This run uses the ASAP7 PDK with modified .lib files. The gates' delay, capacitance and power values were changed, so the results differ from those of the original ASAP7. The other PDK files (.lef, .gds, wire RC) are unchanged.

--- src/rtl/pulse_counter_mc.sv ---
// Multi-channel programmable pulse counter: each channel counts rising edges on
// its pulse input, strobes hit on a target match, then stops or auto-reloads.
module pulse_counter_mc #(
  parameter int CNT_W = 8,
  parameter int CH    = 2
) (
  input  logic                clk,
  input  logic                rst,
  input  logic [CH-1:0]       en,
  input  logic [CH-1:0]       clr,
  input  logic [CH-1:0]       pulse_in,
  input  logic [CH-1:0]       reload,
  input  logic [CH*CNT_W-1:0] target,
  output logic [CH*CNT_W-1:0] count,
  output logic [CH-1:0]       hit,
  output logic [CH-1:0]       done_n,
  output logic [CH-1:0]       ovf
);

  typedef enum logic [1:0] {
    IDLE  = 2'd0,
    COUNT = 2'd1,
    DONE  = 2'd2
  } state_e;

  state_e           state_q [CH];
  state_e           state_d [CH];
  logic [CNT_W-1:0] cnt_q   [CH];
  logic [CNT_W-1:0] cnt_d   [CH];
  logic [CNT_W-1:0] nxt     [CH];
  logic [CNT_W-1:0] tgt     [CH];
  logic [CH-1:0]    hit_q, hit_d;
  logic [CH-1:0]    done_n_q, done_n_d;
  logic [CH-1:0]    ovf_q, ovf_d;
  logic [CH-1:0]    prev_q, prev_d;
  logic [CH-1:0]    edge_det;

  always_comb begin
    hit_d    = '0;
    done_n_d = done_n_q;
    ovf_d    = ovf_q;
    prev_d   = pulse_in;
    edge_det = pulse_in & ~prev_q;
    for (int i = 0; i < CH; i++) begin
      state_d[i] = state_q[i];
      cnt_d[i]   = cnt_q[i];
      tgt[i]     = target[i*CNT_W +: CNT_W];
      nxt[i]     = cnt_q[i] + 1'b1;
      if (clr[i]) begin
        cnt_d[i]    = '0;
        ovf_d[i]    = 1'b0;
        done_n_d[i] = 1'b1;
        state_d[i]  = en[i] ? COUNT : IDLE;
      end else begin
        unique case (state_q[i])
          IDLE: begin
            if (en[i]) begin
              state_d[i] = COUNT;
              cnt_d[i]   = '0;
            end
          end
          COUNT: begin
            if (!en[i]) begin
              state_d[i] = IDLE;
            end else if (edge_det[i]) begin
              // A zero target disables matching so the channel free-runs
              if ((tgt[i] != '0) && (nxt[i] == tgt[i])) begin
                hit_d[i] = 1'b1;
                if (reload[i]) begin
                  cnt_d[i] = '0;
                end else begin
                  cnt_d[i]    = tgt[i];
                  done_n_d[i] = 1'b0;
                  state_d[i]  = DONE;
                end
              end else begin
                cnt_d[i] = nxt[i];
                if (cnt_q[i] == '1) ovf_d[i] = 1'b1;
              end
            end
          end
          DONE: begin
            if (!en[i]) begin
              state_d[i]  = IDLE;
              done_n_d[i] = 1'b1;
            end
          end
          default: begin
            state_d[i] = IDLE;
          end
        endcase
      end
    end
  end

  always_ff @(posedge clk) begin
    if (rst) begin
      for (int i = 0; i < CH; i++) begin
        state_q[i] <= IDLE;
        cnt_q[i]   <= '0;
      end
      hit_q    <= '0;
      done_n_q <= '1;
      ovf_q    <= '0;
      prev_q   <= '1;
    end else begin
      for (int i = 0; i < CH; i++) begin
        state_q[i] <= state_d[i];
        cnt_q[i]   <= cnt_d[i];
      end
      hit_q    <= hit_d;
      done_n_q <= done_n_d;
      ovf_q    <= ovf_d;
      prev_q   <= prev_d;
    end
  end

  for (genvar g = 0; g < CH; g++) begin : g_count
    assign count[g*CNT_W +: CNT_W] = cnt_q[g];
  end

  assign hit    = hit_q;
  assign done_n = done_n_q;
  assign ovf    = ovf_q;

endmodule
--- config.mk ---
export PLATFORM = asap7
export DESIGN_NAME = pulse_counter_mc
export DESIGN_NICKNAME = d
export VERILOG_FILES = /design/src/rtl/pulse_counter_mc.sv
export SDC_FILE = /design/constraint.sdc
export NUM_CORES = 1
export LEC_CHECK = 0
export BUFFER_PORTS_ARGS = -buffer_cell BUFx4_ASAP7_75t_R
export CELL_PAD_IN_SITES_DETAIL_PLACEMENT = 0
export CELL_PAD_IN_SITES_GLOBAL_PLACEMENT = 1
export CORE_UTILIZATION = 43
export CORNER = TC
export DETAILED_ROUTE_END_ITERATION = 12
export GPL_TIMING_DRIVEN = 0
export PLACE_DENSITY = 0.82
export RECOVER_POWER = 50
export SKIP_LAST_GASP = 1
export SLEW_MARGIN = 20
export SYNTH_ARGS = -nofsm -noshare
export SYNTH_HDL_FRONTEND = slang
export SYNTH_SLANG_ARGS = --single-unit
export TC_NLDM_LIB_FILES = /design/modified/asap7sc7p5t_AO_RVT_TT_nldm_211120.lib /design/modified/asap7sc7p5t_INVBUF_RVT_TT_nldm_220122.lib /design/modified/asap7sc7p5t_OA_RVT_TT_nldm_211120.lib /design/modified/asap7sc7p5t_SIMPLE_RVT_TT_nldm_211120.lib /design/modified/asap7sc7p5t_SEQ_RVT_TT_nldm_220123.lib
--- constraint.sdc ---
# times in ps, capacitances in fF
create_clock -name clk -period 710 [get_ports clk]
set_input_delay 106.5 -clock clk [delete_from_list [all_inputs] [get_ports clk]]
set_output_delay 106.5 -clock clk [all_outputs]
set_load 1 [all_outputs]
--- asap7_excerpts/config.mk ---
# Excerpt of asap7/config.mk
# The design's config.mk overrides what is set with ?=.
export DONT_USE_CELLS          = *x1p*_ASAP7* *xp*_ASAP7*
export DONT_USE_CELLS          += SDF* ICG*
export MIN_ROUTING_LAYER       ?= M2
export MIN_CLK_ROUTING_LAYER   ?= M4
export MAX_ROUTING_LAYER       ?= M7
--- asap7_excerpts/tech.lef ---
# Excerpt of asap7/lef/asap7_tech_1x_201209.lef
LAYER M2
  TYPE ROUTING ;
  DIRECTION HORIZONTAL ;
  WIDTH 0.018 ;
  PITCH 0.045 0.036 ;
END M2
LAYER M3
  TYPE ROUTING ;
  DIRECTION VERTICAL ;
  PITCH 0.036 ;
  WIDTH 0.018 ;
END M3
LAYER M4
  TYPE ROUTING ;
  DIRECTION HORIZONTAL ;
  PITCH 0.048 ;
  WIDTH 0.024 ;
END M4
LAYER M5
  TYPE ROUTING ;
  DIRECTION VERTICAL ;
  PITCH 0.048 ;
  WIDTH 0.024 ;
END M5
LAYER M6
  TYPE ROUTING ;
  DIRECTION HORIZONTAL ;
  PITCH 0.064 ;
  WIDTH 0.032 ;
END M6
LAYER M7
  TYPE ROUTING ;
  DIRECTION VERTICAL ;
  PITCH 0.064 ;
  WIDTH 0.032 ;
  TYPE ROUTING ;
  DIRECTION VERTICAL ;
END M7
# Excerpt of asap7/lef/asap7sc7p5t_28_R_1x_220121a.lef
SITE asap7sc7p5t
  CLASS CORE ;
  SIZE 0.054 BY 0.270 ;
END asap7sc7p5t
--- asap7_excerpts/setRC.tcl ---
# Excerpt of asap7/setRC.tcl
# kohm/um and fF/um, for estimates until the routed wires are extracted.
set_layer_rc -layer M2 -resistance 4.62311E-02 -capacitance 1.84542E-01
set_layer_rc -layer M3 -resistance 3.63251E-02 -capacitance 1.53955E-01
set_layer_rc -layer M4 -resistance 2.03083E-02 -capacitance 1.89434E-01
set_layer_rc -layer M5 -resistance 1.93005E-02 -capacitance 1.71593E-01
set_layer_rc -layer M6 -resistance 1.18619E-02 -capacitance 1.76146E-01
set_layer_rc -layer M7 -resistance 1.25311E-02 -capacitance 1.47030E-01
set_wire_rc -signal -resistance 3.23151E-02 -capacitance 1.73323E-01
set_wire_rc -clock -resistance 5.13971E-02 -capacitance 1.44549E-01
--- asap7_excerpts/modified/cells.lib ---
/* Modified .lib (not the original ASAP7 values) */
/* An excerpt, not the whole library; the values are the modified ones that the flow read. Cells:
   for some kinds of gate, the type with the most total area after synthesis of run 1. Some cells of
   the worst setup path after layout of run 1 are included. Delay tables are given for some arcs of
   that path, cut to the rows and columns near its slews and loads. Of an arc's conditions, only
   those that set its delay on the path are kept. The other tables are samples, cut to their first
   index points. Units and nominal conditions, the same in each file, are given once. Everything
   else is left out. */
/* /design/modified/asap7sc7p5t_AO_RVT_TT_nldm_211120.lib (modified) */
library (asap7sc7p5t_AO_RVT_TT_nldm_211120) {
  delay_model : table_lookup;
  capacitive_load_unit (1,ff);
  leakage_power_unit : "1pW";
  time_unit : "1ps";
  voltage_unit : "1V";
  nom_voltage : 0.7;
  lu_table_template (delay_template_7x7_x1) {
    variable_1 : input_net_transition;
    variable_2 : total_output_net_capacitance;
  }
  cell (AO221x1_ASAP7_75t_R) {
    area : 0.1458;
    pin (Y) {
      direction : output;
      function : "(A1 * A2) + (B1 * B2) + (C)";
      timing () {
        related_pin : "B2";
        timing_sense : positive_unate;
        timing_type : combinational;
        when : "(A1 * !A2 * B1 * !C)";
        cell_rise (delay_template_7x7_x1) {
          index_1 ("40, 80");
          index_2 ("0.72, 1.44, 2.88");
          values ( \
            "47.674, 53.7021, 64.0177", \
            "57.171, 63.3893, 73.9355" \
          );
        }
      }
    }
    pin (A1) {
      direction : input;
      capacitance : 0.386966;
      rise_capacitance : 0.381235;
      fall_capacitance : 0.386966;
    }
    pin (A2) {
      direction : input;
      capacitance : 0.358837;
      rise_capacitance : 0.357021;
      fall_capacitance : 0.358837;
    }
    pin (B1) {
      direction : input;
      capacitance : 0.424626;
      rise_capacitance : 0.424469;
      fall_capacitance : 0.424626;
    }
    pin (B2) {
      direction : input;
      capacitance : 0.397662;
      rise_capacitance : 0.397662;
      fall_capacitance : 0.393112;
    }
    pin (C) {
      direction : input;
      capacitance : 0.39496;
      rise_capacitance : 0.389707;
      fall_capacitance : 0.39496;
    }
  }
  cell (AO32x1_ASAP7_75t_R) {
    area : 0.11664;
    leakage_power () {
      value : 95.1584;
    }
    pin (Y) {
      direction : output;
      function : "(A1 * A2 * A3) + (B1 * B2)";
    }
    pin (A1) {
      direction : input;
      capacitance : 0.411967;
      rise_capacitance : 0.408779;
      fall_capacitance : 0.411967;
    }
    pin (A2) {
      direction : input;
      capacitance : 0.341835;
      rise_capacitance : 0.341835;
      fall_capacitance : 0.338809;
    }
    pin (A3) {
      direction : input;
      capacitance : 0.381568;
      rise_capacitance : 0.381568;
      fall_capacitance : 0.378062;
    }
    pin (B1) {
      direction : input;
      capacitance : 0.363302;
      rise_capacitance : 0.363302;
      fall_capacitance : 0.36329;
    }
    pin (B2) {
      direction : input;
      capacitance : 0.328929;
      rise_capacitance : 0.328929;
      fall_capacitance : 0.324289;
    }
  }
}
/* /design/modified/asap7sc7p5t_INVBUF_RVT_TT_nldm_220122.lib (modified) */
library (asap7sc7p5t_INVBUF_RVT_TT_nldm_211120) {
  lu_table_template (delay_template_7x7_x1) {
    variable_1 : input_net_transition;
    variable_2 : total_output_net_capacitance;
  }
  cell (BUFx2_ASAP7_75t_R) {
    area : 0.0729;
    leakage_power () {
      value : 199.182;
    }
    pin (Y) {
      direction : output;
      function : "A";
    }
    pin (A) {
      direction : input;
      capacitance : 0.464823;
      rise_capacitance : 0.464823;
      fall_capacitance : 0.46478;
    }
  }
  cell (BUFx6f_ASAP7_75t_R) {
    area : 0.1458;
    pin (Y) {
      direction : output;
      function : "A";
      timing () {
        related_pin : "A";
        timing_sense : positive_unate;
        timing_type : combinational;
        cell_fall (delay_template_7x7_x1) {
          index_1 ("20, 40");
          index_2 ("2.88, 5.76, 11.52, 23.04");
          values ( \
            "43.1586, 47.6622, 55.3108, 68.923", \
            "55.3656, 60.0927, 68.007, 81.7308" \
          );
        }
      }
    }
    pin (A) {
      direction : input;
      capacitance : 1.0465;
      rise_capacitance : 1.04547;
      fall_capacitance : 1.0465;
    }
  }
  cell (INVx1_ASAP7_75t_R) {
    area : 0.04374;
    leakage_power () {
      value : 59.3442;
    }
    pin (Y) {
      direction : output;
      function : "!A";
      timing () {
        related_pin : "A";
        timing_sense : negative_unate;
        timing_type : combinational;
        cell_rise (delay_template_7x7_x1) {
          index_1 ("5, 10, 20");
          index_2 ("0.72, 1.44, 2.88");
          values ( \
            "9.18651, 13.0889, 20.7154", \
            "11.5701, 15.4491, 23.0262", \
            "15.419, 20.3072, 28.1489" \
          );
        }
      }
    }
    pin (A) {
      direction : input;
      capacitance : 0.446348;
      rise_capacitance : 0.446348;
      fall_capacitance : 0.446146;
    }
  }
}
/* /design/modified/asap7sc7p5t_OA_RVT_TT_nldm_211120.lib (modified) */
library (asap7sc7p5t_OA_RVT_TT_nldm_211120) {
  lu_table_template (delay_template_7x7_x1) {
    variable_1 : input_net_transition;
    variable_2 : total_output_net_capacitance;
  }
  cell (OA31x2_ASAP7_75t_R) {
    area : 0.2187;
    leakage_power () {
      value : 185.388;
    }
    pin (Y) {
      direction : output;
      function : "(A1 * B1) + (A2 * B1) + (A3 * B1)";
      timing () {
        related_pin : "A1";
        timing_sense : positive_unate;
        timing_type : combinational;
        cell_rise (delay_template_7x7_x1) {
          index_1 ("5, 10, 20");
          index_2 ("1.44, 2.88");
          values ( \
            "44.0659, 50.4488", \
            "46.3377, 52.7085", \
            "51.2158, 57.5938" \
          );
        }
      }
    }
    pin (A1) {
      direction : input;
      capacitance : 0.749493;
      rise_capacitance : 0.735729;
      fall_capacitance : 0.749493;
    }
    pin (A2) {
      direction : input;
      capacitance : 0.753369;
      rise_capacitance : 0.740984;
      fall_capacitance : 0.753369;
    }
    pin (A3) {
      direction : input;
      capacitance : 0.904094;
      rise_capacitance : 0.904094;
      fall_capacitance : 0.902845;
    }
    pin (B1) {
      direction : input;
      capacitance : 0.42653;
      rise_capacitance : 0.42653;
      fall_capacitance : 0.419942;
    }
  }
}
/* /design/modified/asap7sc7p5t_SIMPLE_RVT_TT_nldm_211120.lib (modified) */
library (asap7sc7p5t_SIMPLE_RVT_TT_nldm_211120) {
  lu_table_template (delay_template_7x7_x1) {
    variable_1 : input_net_transition;
    variable_2 : total_output_net_capacitance;
  }
  power_lut_template (power_template_7x7_x1) {
    variable_1 : input_transition_time;
    variable_2 : total_output_net_capacitance;
  }
  cell (AND2x2_ASAP7_75t_R) {
    area : 0.08748;
    pin (Y) {
      direction : output;
      function : "(A * B)";
      timing () {
        related_pin : "B";
        timing_sense : positive_unate;
        timing_type : combinational;
        cell_fall (delay_template_7x7_x1) {
          index_1 ("20, 40, 80");
          index_2 ("1.44, 2.88");
          values ( \
            "33.1466, 37.3509", \
            "41.9323, 46.2826", \
            "54.307, 58.9414" \
          );
        }
      }
    }
    pin (A) {
      direction : input;
      capacitance : 0.492993;
      rise_capacitance : 0.492993;
      fall_capacitance : 0.479505;
    }
    pin (B) {
      direction : input;
      capacitance : 0.536848;
      rise_capacitance : 0.536546;
      fall_capacitance : 0.536848;
    }
  }
  cell (AND3x1_ASAP7_75t_R) {
    area : 0.08748;
    leakage_power () {
      value : 134.011;
    }
    pin (Y) {
      direction : output;
      function : "(A * B * C)";
      internal_power () {
        related_pin : "C";
        rise_power (power_template_7x7_x1) {
          index_1 ("5, 10, 20");
          index_2 ("0.72, 1.44");
          values ( \
            "0.107688, 0.112385", \
            "0.104147, 0.108629", \
            "0.0989259, 0.102993" \
          );
        }
      }
    }
    pin (A) {
      direction : input;
      capacitance : 0.60155;
      rise_capacitance : 0.600884;
      fall_capacitance : 0.60155;
    }
    pin (B) {
      direction : input;
      capacitance : 0.564075;
      rise_capacitance : 0.564075;
      fall_capacitance : 0.551923;
    }
    pin (C) {
      direction : input;
      capacitance : 0.563336;
      rise_capacitance : 0.563336;
      fall_capacitance : 0.550063;
    }
  }
  cell (NAND2x1_ASAP7_75t_R) {
    area : 0.08748;
    leakage_power () {
      value : 120.431;
    }
    pin (Y) {
      direction : output;
      function : "(!A) + (!B)";
      timing () {
        related_pin : "A";
        timing_sense : negative_unate;
        timing_type : combinational;
        cell_rise (delay_template_7x7_x1) {
          index_1 ("5, 10, 20");
          index_2 ("0.72, 1.44, 2.88");
          values ( \
            "14.6317, 18.8112, 26.9631", \
            "17.0504, 21.3671, 29.4918", \
            "22.2085, 26.4438, 34.6692" \
          );
        }
      }
    }
    pin (A) {
      direction : input;
      capacitance : 0.663423;
      rise_capacitance : 0.663423;
      fall_capacitance : 0.639161;
    }
    pin (B) {
      direction : input;
      capacitance : 0.663522;
      rise_capacitance : 0.662525;
      fall_capacitance : 0.663522;
    }
  }
  cell (NOR2x1_ASAP7_75t_R) {
    area : 0.08748;
    leakage_power () {
      value : 121.453;
    }
    pin (Y) {
      direction : output;
      function : "(!A * !B)";
      timing () {
        related_pin : "A";
        timing_sense : negative_unate;
        timing_type : combinational;
        cell_rise (delay_template_7x7_x1) {
          index_1 ("20, 40, 80");
          index_2 ("0.72, 1.44");
          values ( \
            "26.6847, 33.0593", \
            "33.1337, 40.8126", \
            "41.2838, 51.4655" \
          );
        }
      }
    }
    pin (A) {
      direction : input;
      capacitance : 0.700952;
      rise_capacitance : 0.67462;
      fall_capacitance : 0.700952;
    }
    pin (B) {
      direction : input;
      capacitance : 0.712026;
      rise_capacitance : 0.712026;
      fall_capacitance : 0.710297;
    }
  }
  cell (OR3x1_ASAP7_75t_R) {
    area : 0.08748;
    leakage_power () {
      value : 88.9079;
    }
    pin (Y) {
      direction : output;
      function : "(A) + (B) + (C)";
    }
    pin (A) {
      direction : input;
      capacitance : 0.556018;
      rise_capacitance : 0.556018;
      fall_capacitance : 0.554047;
    }
    pin (B) {
      direction : input;
      capacitance : 0.519878;
      rise_capacitance : 0.509238;
      fall_capacitance : 0.519878;
    }
    pin (C) {
      direction : input;
      capacitance : 0.520147;
      rise_capacitance : 0.508515;
      fall_capacitance : 0.520147;
    }
  }
  cell (OR4x1_ASAP7_75t_R) {
    area : 0.10206;
    pin (Y) {
      direction : output;
      function : "(A) + (B) + (C) + (D)";
      timing () {
        related_pin : "D";
        timing_sense : positive_unate;
        timing_type : combinational;
        cell_fall (delay_template_7x7_x1) {
          index_1 ("20, 40, 80, 160");
          index_2 ("0.72, 1.44");
          values ( \
            "45.0859, 49.736", \
            "48.9758, 53.6124", \
            "54.5583, 59.3398", \
            "62.4654, 67.529" \
          );
        }
      }
    }
    pin (A) {
      direction : input;
      capacitance : 0.560404;
      rise_capacitance : 0.560404;
      fall_capacitance : 0.556948;
    }
    pin (B) {
      direction : input;
      capacitance : 0.518744;
      rise_capacitance : 0.50861;
      fall_capacitance : 0.518744;
    }
    pin (C) {
      direction : input;
      capacitance : 0.51491;
      rise_capacitance : 0.504807;
      fall_capacitance : 0.51491;
    }
    pin (D) {
      direction : input;
      capacitance : 0.533198;
      rise_capacitance : 0.521504;
      fall_capacitance : 0.533198;
    }
  }
  cell (XNOR2x2_ASAP7_75t_R) {
    area : 0.16038;
    leakage_power () {
      value : 333.517;
    }
    pin (Y) {
      direction : output;
      function : "(A * B) + (!A * !B)";
      timing () {
        related_pin : "A";
        timing_sense : positive_unate;
        timing_type : combinational;
        when : "B";
        cell_rise (delay_template_7x7_x1) {
          index_1 ("5, 10, 20");
          index_2 ("1.44, 2.88");
          values ( \
            "24.3551, 28.4654", \
            "25.6392, 29.7489", \
            "28.1395, 32.2357" \
          );
        }
      }
      internal_power () {
        related_pin : "B";
        when : "!A";
        rise_power (power_template_7x7_x1) {
          index_1 ("5, 10");
          index_2 ("1.44, 2.88, 5.76");
          values ( \
            "0.714949, 0.726392, 0.737637", \
            "0.709169, 0.720138, 0.730971" \
          );
        }
      }
    }
    pin (A) {
      direction : input;
      capacitance : 1.00183;
      rise_capacitance : 0.997445;
      fall_capacitance : 1.00183;
    }
    pin (B) {
      direction : input;
      capacitance : 0.968558;
      rise_capacitance : 0.968558;
      fall_capacitance : 0.860843;
    }
  }
}
/* /design/modified/asap7sc7p5t_SEQ_RVT_TT_nldm_220123.lib (modified) */
library (asap7sc7p5t_SEQ_RVT_TT_nldm_220123) {
  lu_table_template (delay_template_7x7) {
    variable_1 : input_net_transition;
    variable_2 : total_output_net_capacitance;
  }
  power_lut_template (passive_power_template_7x1) {
    variable_1 : input_transition_time;
  }
  cell (DFFHQNx1_ASAP7_75t_R) {
    area : 0.2916;
    leakage_power () {
      value : 174.6;
    }
    pin (QN) {
      direction : output;
      function : "IQN";
      timing () {
        related_pin : "CLK";
        timing_sense : non_unate;
        timing_type : rising_edge;
        cell_fall (delay_template_7x7) {
          index_1 ("80, 160");
          index_2 ("0.72, 1.44");
          values ( \
            "119.217, 129.04", \
            "138.793, 148.551" \
          );
        }
      }
    }
    pin (CLK) {
      direction : input;
      capacitance : 0.408273;
      rise_capacitance : 0.408042;
      fall_capacitance : 0.408273;
      internal_power () {
        when : "(!D * !QN)";
        fall_power (passive_power_template_7x1) {
          index_1 ("5, 10, 20");
          values ( \
            "0.625482, 0.621741, 0.615312" \
          );
        }
      }
    }
    pin (D) {
      direction : input;
      capacitance : 0.480587;
      rise_capacitance : 0.480587;
      fall_capacitance : 0.477907;
    }
    ff (IQN,IQNN) {
      clocked_on : "CLK";
      next_state : "!D";
    }
  }
}
(results with the modified .lib)
Cells and area after synthesis of run 1, for the excerpt's cell types.
Instances and area: DFFHQNx1 (number 28, total area 8.165 sq um); AND3x1 (number 27, total area 2.362 sq um); XNOR2x2 (number 12, total area 1.925 sq um); INVx1 (number 42, total area 1.837 sq um); OA31x2 (number 8, total area 1.750 sq um); NOR2x1 (number 18, total area 1.575 sq um); AO32x1 (number 13, total area 1.516 sq um); OR3x1 (number 16, total area 1.400 sq um); NAND2x1 (number 15, total area 1.312 sq um); AND2x2 (number 10, total area 0.875 sq um); OR4x1 (number 8, total area 0.816 sq um); BUFx2 (number 7, total area 0.510 sq um); AO221x1 (number 2, total area 0.292 sq um); BUFx6f (number 2, total area 0.292 sq um); other types (16) (number 63, total area 7.348 sq um); total (number 271, total area 31.974 sq um).

Slew, load and delay along the final worst setup path of run 1. Extracted parasitics: loads include the wires, and delays are computed at the effective capacitance, not at the whole load.

Path kind: reg-to-reg. Launch clock arrival: 110.1 ps.

Arcs: DFFHQNx1 (arc CLK->QN, edges rise->fall, input wire delay 0.0 ps, input slew 95.2 ps, load 0.52 fF, cell delay 120.3 ps); BUFx2 (arc A->Y, edges fall->fall, input wire delay 0.0 ps, input slew 31.3 ps, load 7.86 fF, cell delay 79.5 ps); OR4x1 (arc D->Y, edges fall->fall, input wire delay 0.7 ps, input slew 65.9 ps, load 1.12 fF, cell delay 55.2 ps); BUFx6f (arc A->Y, edges fall->fall, input wire delay 0.1 ps, input slew 20.1 ps, load 6.87 fF, cell delay 49.0 ps); AND2x2 (arc B->Y, edges fall->fall, input wire delay 0.3 ps, input slew 26.0 ps, load 0.54 fF, cell delay 33.1 ps); AO21x1 (arc A2->Y, edges fall->fall, input wire delay 0.0 ps, input slew 9.8 ps, load 0.55 fF, cell delay 30.9 ps); OR5x1 (arc C->Y, edges fall->fall, input wire delay 0.0 ps, input slew 14.1 ps, load 2.18 fF, cell delay 60.5 ps); OR3x1 (arc C->Y, edges fall->fall, input wire delay 0.3 ps, input slew 31.3 ps, load 5.38 fF, cell delay 58.8 ps); NOR2x1 (arc A->Y, edges fall->rise, input wire delay 0.5 ps, input slew 50.8 ps, load 1.19 fF, cell delay 40.7 ps); AO221x1 (arc B2->Y, edges rise->rise, input wire delay 0.1 ps, input slew 41.0 ps, load 0.73 fF, cell delay 48.0 ps); BUFx3 (arc A->Y, edges rise->rise, input wire delay 0.1 ps, input slew 22.2 ps, load 0.51 fF, cell delay 39.5 ps).

Arrival time: 727.7 ps. Data required time: 812.6 ps. Path slack: 85.0 ps.

(results with the modified .lib)
==> results of run 1 <==
## logic make-up (layout without fill, tap and decap cells)
| logic type | Yosys count | count (layout) |
|---|---|---|
| AO/OA/AOI/OAI | 51 | 51 |
| XOR/XNOR | 21 | 21 |
| buffers and inverters | 53 | 103 |
| flip-flops | 28 | 28 |
| AND/OR/NAND/NOR | 118 | 118 |
## path summary, 6_finish.rpt
kind                                               start                       end  slack (ps)  depth (start not counted)
worst max-delay path            cnt_q[0][8]$_SDFFE_PP0P_  cnt_q[0][9]$_SDFFE_PP0P_          85                         10
worst min-delay path                              clr[0]       ovf[0]$_SDFFE_PP0P_           8                          2
worst max register to register  cnt_q[0][8]$_SDFFE_PP0P_  cnt_q[0][9]$_SDFFE_PP0P_          85                         10
worst min register to register       ovf[0]$_SDFFE_PP0P_       ovf[0]$_SDFFE_PP0P_         104                          1
## report_power, final
part	switching, uW	total [uW]	internal, uW
Clock	13.7	18.6	4.91
Sequential	0.290	51.3	51.0
Combinational	6.40	13.8	7.40
## cell type report
type                            instances  area share
Inverter                               42      0.0475
Buffer                                 11      0.0230
Timing Repair Buffer                   46       0.121
Tap cell                               62      0.0467
Clock buffer                            3     0.00565
Multi-Input combinational cell        190       0.543
Sequential cell                        28       0.211
Clock inverter                          1     0.00226
## layer usage
| metal | vias up | global-route usage | wire (um) |
|---|---|---|---|
| M4 | 33 | 0.0181 | 53 |
| M2 | 1374 | 0.177 | 293 |
| M6 | 0 | 0 | 0 |
| M1 | 1051 | - | - |
| M5 | 0 | 0.0260 | 30 |
| M3 | 142 | 0.133 | 287 |
| M7 | - | 0 | 0 |
## state kept, by name (all words and copies together), names as in the netlist
name / cells
state_q: 4
hit: 2
done_n: 2
cnt_q: 16
prev_q: 2
ovf: 2
## critical path, stage by stage (launching register included)
cell	delay, ps
DFFHQNx1	120
BUFx2	79
OR4x1	55
BUFx6f	49
AND2x2	33
AO21x1	31
OR5x1	61
OR3x1	59
NOR2x1	41
AO221x1	48
BUFx3	39
## cells in the mapped netlist, types with 7 or more instances
cell / n
BUFx2: 7
DFFHQNx1: 28
XNOR2x2: 12
NOR2x1: 18
AO32x1: 13
NAND2x1: 15
OR3x1: 16
OA21x2: 7
AND2x2: 10
AND4x1: 7
INVx1: 42
OA31x2: 8
OR2x2: 8
OR4x1: 8
OR5x1: 7
AND3x1: 27
XOR2x2: 7
## metrics by stage
step           total power [uW]  setup slack (ps)  std cells  hold slack [ps]
3_5_place_dp               67.0               114        379              108
3_3_place_gp               67.0               115        379              108
2_1_floorplan              60.8               140        271             97.7
6_report                   83.7              85.0        383             8.25
4_1_cts                    84.0               102        383             5.89
5_1_grt                    85.9              67.6        383             1.82
==> reports/results.txt, run 1 <==
status -> finished, final reports clean
top cell type's share of synthesized area -> 0.255
#FFs+latches synth -> 28
vias per cell -> 6.79
via count -> 2600
Required @ worst endpoint -> 813 ps
Multi-input gate area -> 21.0 um2
total core area -> 71.9 um2
fin crit period -> 625 ps
first-pass GRT wire length -> 1070 um
drt wl/cell -> 1.73 um
Max VDD drop -> 0.815 mV
first-pass detailed-route iteration total -> 3
pwr dens -> 2160 nW/um2
fillcell total -> 434
I/O Buffers -> 46
most frequent cells in the layout -> 46 x BUFx4, 42 x INVx1, 28 x DFFHQNx1
XOR/XNOR share of the synthesized area -> 0.106
routability cong. -> 0.525
largest net degree at the start of global routing -> 17
synth top area cells -> DFFHQNx1 26%, AND3x1 7.4%, XNOR2x2 6.0%, INVx1 5.7%, OA31x2 5.5%
Design Area, Final -> 38.7 um2
TritonCTS buffer count -> 3
Worst slew margin -> 0.563
Root Buffer -> BUFx2
Syn Std Cell Area -> 32.0 um2
CTS H-tree depth -> 1
CTS Sinks -> 28
post_cts resized -> 0
CP max FO -> 10
Die X -> 10.6 um
Final Util -> 0.538
Post-CTS Setup Bufs -> 0
Seq/Total Area, Yosys -> 0.255
synth unique cells -> 30
Skew-Pair Late Insertion Delay -> 110 ps
layout cell share with drive strength beyond 1 -> 0.364
sequential cell area -> 8.16 um2
diode count -> 0
critical path class -> flop to flop
DR iter-0 viols -> 58
global router's overall resource usage -> 0.0726
Hold Buf Count CTS -> 0
Syn Area/Cell -> 0.118 um2
Rows -> 31
grt ovf -> 0
Area Overhead vs Synth -> 21.0%
crit end category -> flop
setup TNS -> 0 ps
Final Skew -> 10.2 ps
Final Cycle Share -> 0.880
post-synth top area cell -> DFFHQNx1
FFs w/ async S/R, synth -> 0
die area -> 113 um2
Worst Tran Pin Value -> 140 ps
Max Cap Viol -> 0
dpl cell area -> 38.5 um2
largest family of logic cells by synthesized area -> simple AND/OR/NAND/NOR gates
commonest non-fill, non-tap cell in the layout -> BUFx4
Adder-Cell Fraction of Synth Area -> 0
# IOs -> 48
post-synthesis compound-gate area fraction -> 0.211
Remaining DRCs -> 0
Die H -> 10.6 um
Leak -> 0.0432 uW
Post-Syn Instances -> 271
RSZ-0062 raised after global routing -> false
vias in the first global route -> 2496
simple-gate share of the synthesized area -> 0.339
crit path DAT -> 728 ps
Hold Path Class -> input pin to flop
CTS tree -> built
ANT nets after route -> 0
Final #Nets -> 348
WL final -> 664 um
most frequently used flop master after synthesis -> DFFHQNx1
Worst-path clk slew -> 95 ps
Mapped Nets -> 297
CTS max path bufs -> 2
fin. max-slew vios -> 0
final HPWL from detailed placement -> 527 um
Initial Util -> 0.445
Hold Vio Cnt, Final -> 0
Worst setup SP type -> flop
Synthesis Warnings -> 1
Max Clk Rate -> 1.60 GHz
Setup violations, final -> 0
Note: power is estimated with default switching activity, not from simulation.
==> inputs of run 2 (changes only) <==
--- a/config.mk
+++ b/config.mk
@@ -14,6 +14,8 @@
 export GPL_TIMING_DRIVEN = 0
 export PLACE_DENSITY = 0.82
 export RECOVER_POWER = 50
+export REMOVE_ABC_BUFFERS = 1
+export SKIP_CTS_REPAIR_TIMING = 1
 export SKIP_LAST_GASP = 1
 export SLEW_MARGIN = 20
 export SYNTH_ARGS = -nofsm -noshare
(results with the modified .lib)
==> run 2 against run 1 <==
Against the previous run:
- clock power barely moved
- die area did not move
- core utilization fell by 1.1 points
==> reports/results.txt, run 2 (synthesis gave the netlist of run 1 again) <==
vias per cell -> 6.88 (+1.3%)
Multi-input gate area -> 21.0 um2 (unchanged)
Worst slew margin -> 0.510 (-0.0539)
global routing M2 resource utilization -> 0.182 (+0.00473)
Max VDD drop -> 0.846 mV (+3.8%)
first-pass GRT wire length -> 1070 um (-0.28%)
I/O Buffers -> 47 (+2.2%)
Top delay family on crit path -> simple AND/OR/NAND/NOR gates
Skew-Pair Late Insertion Delay -> 112 ps (+2 ps)
Final #Nets -> 338 (-2.9%)
fin crit period -> 602 ps (-23.0 ps)
cell depth of the worst setup path -> 7 (-3)
Max Clk Rate -> 1.66 GHz (+3.8%)
drt wl/cell -> 1.76 um (+1.4%)
status -> finished, final reports clean
Leak -> 0.0408 uW (-5.4%)
M4 Track Usage GR -> 0.0200 (+0.00181)
routed length on M4 -> 60 um (+13%)
critical path class -> flop to flop
Root Buffer -> BUFx2
most frequent cells in the layout -> 47 x BUFx4, 42 x INVx1, 28 x DFFHQNx1
most used cell, CP -> NOR2x1
Remaining DRCs -> 0 (unchanged)
die area -> 113 um2 (unchanged)
worst stage delay on the critical path -> 183 ps (+63 ps)
Initial Util -> 0.445 (unchanged)
Max Cap Viol -> 0 (unchanged)
Worst Tran Pin Value -> 157 ps (+17.2 ps)
Reg2Reg Depth -> 7 (-3)
CTS H-tree depth -> 1 (unchanged)
max reg flops -> 16 (unchanged)
global router's overall resource usage -> 0.0724 (-0.000177)
worst slack, placed -> 136 ps (+21.8 ps)
DR iter-0 viols -> 108 (+86%)
fillcell total -> 422 (-2.8%)
setup TNS -> 0 ps (unchanged)
crit path DAT -> 694 ps (-34 ps)
# IOs -> 48 (unchanged)
hold depth -> 2 (unchanged)
vias in the first global route -> 2395 (-4.0%)
biggest regs -> cnt_q (16), state_q (4)
dpl cells -> 369 (-2.6%)
via count -> 2566 (-1.3%)
Buf/Inv on CP -> 0 (-3)
Final Skew -> 11.1 ps (+0.915 ps)
Required @ worst endpoint -> 802 ps (-11 ps)
layout cell share with drive strength beyond 1 -> 0.344 (-0.0204)
CTS Sinks -> 28 (unchanged)
wl on M2 -> 286 um (-2.4%)
RSZ-0062 raised after global routing -> false
first-pass detailed-route iteration total -> 3 (unchanged)
pwr dens -> 2220 nW/um2 (+2.4%)
Rows -> 31 (unchanged)
grt ovf -> 0 (unchanged)
Worst-path clk slew -> 98 ps (+3 ps)
final setup margin -> 108 ps (+23.0 ps)
Die H -> 10.6 um (unchanged)
TritonCTS buffer count -> 3 (unchanged)
R2R Setup Slk -> 108 ps (+23 ps)
diode count -> 0 (unchanged)
CP Cell Sequence -> NOR2x1 > OR3x1 > AO32x1 > OR5x1 > NOR2x1 > AND3x1 > OA31x2
crit end category -> flop
Final Cycle Share -> 0.848 (-0.0323)
ANT nets after route -> 0 (unchanged)
Die X -> 10.6 um (unchanged)
WL final -> 656 um (-1.2%)
fin. max-slew vios -> 0 (unchanged)
routability cong. -> 0.541 (+3.1%)
Worst setup SP type -> flop
most flop-heavy register -> cnt_q
commonest non-fill, non-tap cell in the layout -> BUFx4
Setup violations, final -> 0 (unchanged)
CTS max path bufs -> 2 (unchanged)
CTS tree -> built
largest net degree at the start of global routing -> 17 (unchanged)
Area Overhead vs Synth -> 18.6%
total core area -> 71.9 um2 (unchanged)
Power Total -> 84.0 uW (+0.29%)
CP max stage cell -> DFFHQNx1
CP max FO -> 9 (-1)
M3 usage -> 0.130 (-0.00279)
Hold Vio Cnt, Final -> 0 (unchanged)
Layout Cells excl Fill -> 373 (-2.6%)
final HPWL from detailed placement -> 520 um (-1.4%)
GRT Max-Usage Layer -> M2
sequential cell area -> 8.16 um2 (unchanged)
Hold Path Class -> input pin to flop
M3 wire len -> 285 um (-0.70%)
-- run 2: changes by cell type in the layout (fill, tap and decap cells not counted) --
| cell | change |
|---|---|
| BUFx2 | -9 |
| BUFx3 | -1 |
| BUFx4 | +1 |
| BUFx6f | -1 |
-- run 2: routing by layer --
metal  up-vias  share of wire
M7           -              0
M1        1032              -
M6           0              0
M4          27          0.091
M5           0          0.035
M2        1349           0.44
M3         158           0.43
-- run 2: per-stage QoR --
stage	area [um2]	hold WS, ps	utilization
3_3_place_gp	37.6	108	0.523
2_1_floorplan	31.0	97.7	-
5_1_grt	37.9	3.41	0.527
6_report	37.9	5.61	0.527
4_1_cts	37.9	5.30	0.527
3_5_place_dp	37.6	107	0.523
-- run 2: final cells by class --
cell class                 count  share of cell area
clock buffer                   3             0.00577
sequential                    28               0.215
inverter                      42              0.0485
timing repair buffer          47               0.127
clock inverter                 1             0.00231
multi-input combinational    190               0.554
tap                           62              0.0477
-- run 2: power by group --
group / switching [uW] / leakage [uW] / internal, uW
Clock: 14.0 / 0.000417 / 4.92
Combinational: 6.24 / 0.0358 / 7.35
Sequential: 0.353 / 0.00466 / 51.1
-- run 2: worst register-to-register path, stage by stage (launching register included) --
cell	delay (ps)
DFFHQNx1	183
NOR2x1	97
OR3x1	47
AO32x1	48
OR5x1	56
NOR2x1	54
AND3x1	50
OA31x2	47
-- run 2: worst paths after layout --
kind                                          startpoint                       end
worst max register to register  cnt_q[0][0]$_SDFFE_PP0P_  cnt_q[0][4]$_SDFFE_PP0P_
worst min-delay path                              clr[0]       ovf[0]$_SDFFE_PP0P_
worst min register to register       ovf[0]$_SDFFE_PP0P_       ovf[0]$_SDFFE_PP0P_
worst max-delay path            cnt_q[0][0]$_SDFFE_PP0P_  cnt_q[0][4]$_SDFFE_PP0P_
==> inputs of run 3 (changes only) <==
==> constraint.sdc (replaced) <==
# times in ps, capacitances in fF
create_clock -name clk -period 560 [get_ports clk]
set_input_delay 84 -clock clk [delete_from_list [all_inputs] [get_ports clk]]
set_output_delay 84 -clock clk [all_outputs]
set_load 1 [all_outputs]
(results with the modified .lib)
==> run 3 against run 2 <==
Against the previous run:
- total power grew 28%
- via count up 1.8%
- routed wire length grew 1.7%
- flip-flop and latch count stayed put
- critical path depth unchanged
- critical path type unchanged
- die area is the same
- clock power grew 27%
- fmax is 7.7% higher
- core utilization increased by 2.6 points
- clock-buffer cell count did not move
- worst hold slack got worse by 0.069 ps
- register-to-register slack lost 110 ps
==> reports/results.txt, run 3 (synthesis gave the netlist of run 1 again) <==
vias in the first global route -> 2395 (unchanged)
# IOs -> 48 (unchanged)
via count -> 2611 (+1.8%)
commonest non-fill, non-tap cell in the layout -> BUFx4
pwr dens -> 2700 nW/um2 (+22%)
crit end category -> flop
I/O Buffers -> 47 (unchanged)
largest net degree at the start of global routing -> 17 (unchanged)
first-pass detailed-route iteration total -> 4 (+1)
Final #Nets -> 357 (+5.6%)
most flop-heavy register -> cnt_q
DR iter-0 viols -> 65 (-40%)
critical path class -> flop to flop
setup TNS -> 0 ps (unchanged)
fin crit period -> 559 ps (-43.1 ps)
Worst slew margin -> 0.529 (+0.0197)
CTS max path bufs -> 2 (unchanged)
status -> finished, final reports clean
Root Buffer -> BUFx2
CP max stage cell -> DFFHQNx2
Hold Vio Cnt, Final -> 0 (unchanged)
Skew-Pair Late Insertion Delay -> 112 ps (about the same)
Area Overhead vs Synth -> 24.4%
Final Util -> 0.553 (+0.0258)
vias per cell -> 6.66 (-3.2%)
Leak -> 0.0460 uW (+13%)
R2R Setup Slk -> 1 ps (-107 ps)
Initial Util -> 0.445 (unchanged)
Setup violations, final -> 0 (unchanged)
ANT nets after route -> 0 (unchanged)
worst hold slack -> 5.54 ps (-0.0685 ps)
crit path DAT -> 650 ps (-44 ps)
fillcell total -> 421 (-0.24%)
routability cong. -> 0.541 (unchanged)
first-pass GRT wire length -> 1070 um (unchanged)
CTS tree -> built
Remaining DRCs -> 0 (unchanged)
layout cell share with drive strength beyond 1 -> 0.406 (+0.0620)
CP max FO -> 7 (-2)
sequential cell area -> 8.22 um2 (+0.71%)
Die X -> 10.6 um (unchanged)
Max VDD drop -> 1.07 mV (+27%)
Max Cap Viol -> 0 (unchanged)
die area -> 113 um2 (unchanged)
most frequent cells in the layout -> 47 x BUFx4, 42 x INVx1, 27 x AND3x1
Die H -> 10.6 um (unchanged)
CTS H-tree depth -> 1 (unchanged)
max reg flops -> 16 (unchanged)
Worst-path clk slew -> 99 ps (about the same)
Multi-input gate area -> 21.2 um2 (+0.90%)
total core area -> 71.9 um2 (unchanged)
Hold Path Class -> input pin to flop
Final Skew -> 11.9 ps (+0.783 ps)
diode count -> 0 (unchanged)
Rows -> 31 (unchanged)
CP Cell Sequence -> OR5x1 > OR3x2 > AND3x1 > OR5x1 > NOR2x2 > AND3x1 > OA31x2
CTS Sinks -> 28 (unchanged)
drt wl/cell -> 1.70 um (-3.3%)
Worst Tran Pin Value -> 151 ps (-6.29 ps)
global router's overall resource usage -> 0.0724 (unchanged)
Max Clk Rate -> 1.79 GHz (+7.7%)
worst stage delay on the critical path -> 172 ps (-11 ps)
Required @ worst endpoint -> 651 ps (-151 ps)
Power Total -> 107 uW (+28%)
grt ovf -> 0 (unchanged)
TritonCTS buffer count -> 3 (unchanged)
biggest regs -> cnt_q (16), state_q (4)
RSZ-0062 raised after global routing -> true
WL final -> 667 um (+1.7%)
fin. max-slew vios -> 0 (unchanged)
Worst setup SP type -> flop
final HPWL from detailed placement -> 520 um (unchanged)
Final Cycle Share -> 0.998 (+0.150)
[run 3: final timing paths]
kind                                                  from                    endpoint  cells after the start
worst min-delay path                                   rst        prev_q[0]$_SDFF_PP1_                      2
worst min register to register  state_q[0][2]$_SDFFE_PP0P_  state_q[0][3]$_SDFFE_PP0P_                      2
worst max-delay path              cnt_q[0][1]$_SDFFE_PP0P_    cnt_q[0][4]$_SDFFE_PP0P_                      7
worst max register to register    cnt_q[0][1]$_SDFFE_PP0P_    cnt_q[0][4]$_SDFFE_PP0P_                      7
[run 3: layout make-up]
type | instances | area share
Clock buffer | 3 | 0.00550
Clock inverter | 1 | 0.00220
Inverter | 42 | 0.0462
Multi-Input combinational cell | 190 | 0.533
Sequential cell | 28 | 0.207
Tap cell | 62 | 0.0455
Timing Repair Buffer | 66 | 0.161
[run 3: worst max-delay path, delay by kind of cell (launching register included)]
kind / cells / cell delay [ps]
and+or+nand+nor: 6 / 316
DFF: 1 / 172
AOI/OAI and AO/OA: 1 / 46
[run 3: per-layer routing]
layer | up-vias | global-route usage | wire, um
M1 | 1070 | - | -
M2 | 1356 | 0.182 | 291
M3 | 158 | 0.130 | 296
M4 | 27 | 0.0200 | 56
M5 | 0 | 0.0215 | 23
M6 | 0 | 0 | 0
M7 | - | 0 | 0
[run 3: stage by stage]
stage | instance area (um2) | std cells | setup WS [ps]
2_1_floorplan | 31.0 | 260 | 22.3
4_1_cts | 37.9 | 373 | -35.6
3_3_place_gp | 37.6 | 369 | -18.1
6_report | 39.8 | 392 | 1.00
5_1_grt | 39.8 | 392 | -8.09
3_5_place_dp | 37.6 | 369 | -13.8
[run 3: power breakdown]
part / total, uW / switching (uW) / internal (uW)
sequential: 65.2 / 0.418 / 64.8
clock: 24.0 / 17.8 / 6.23
combinational: 18.2 / 8.27 / 9.90
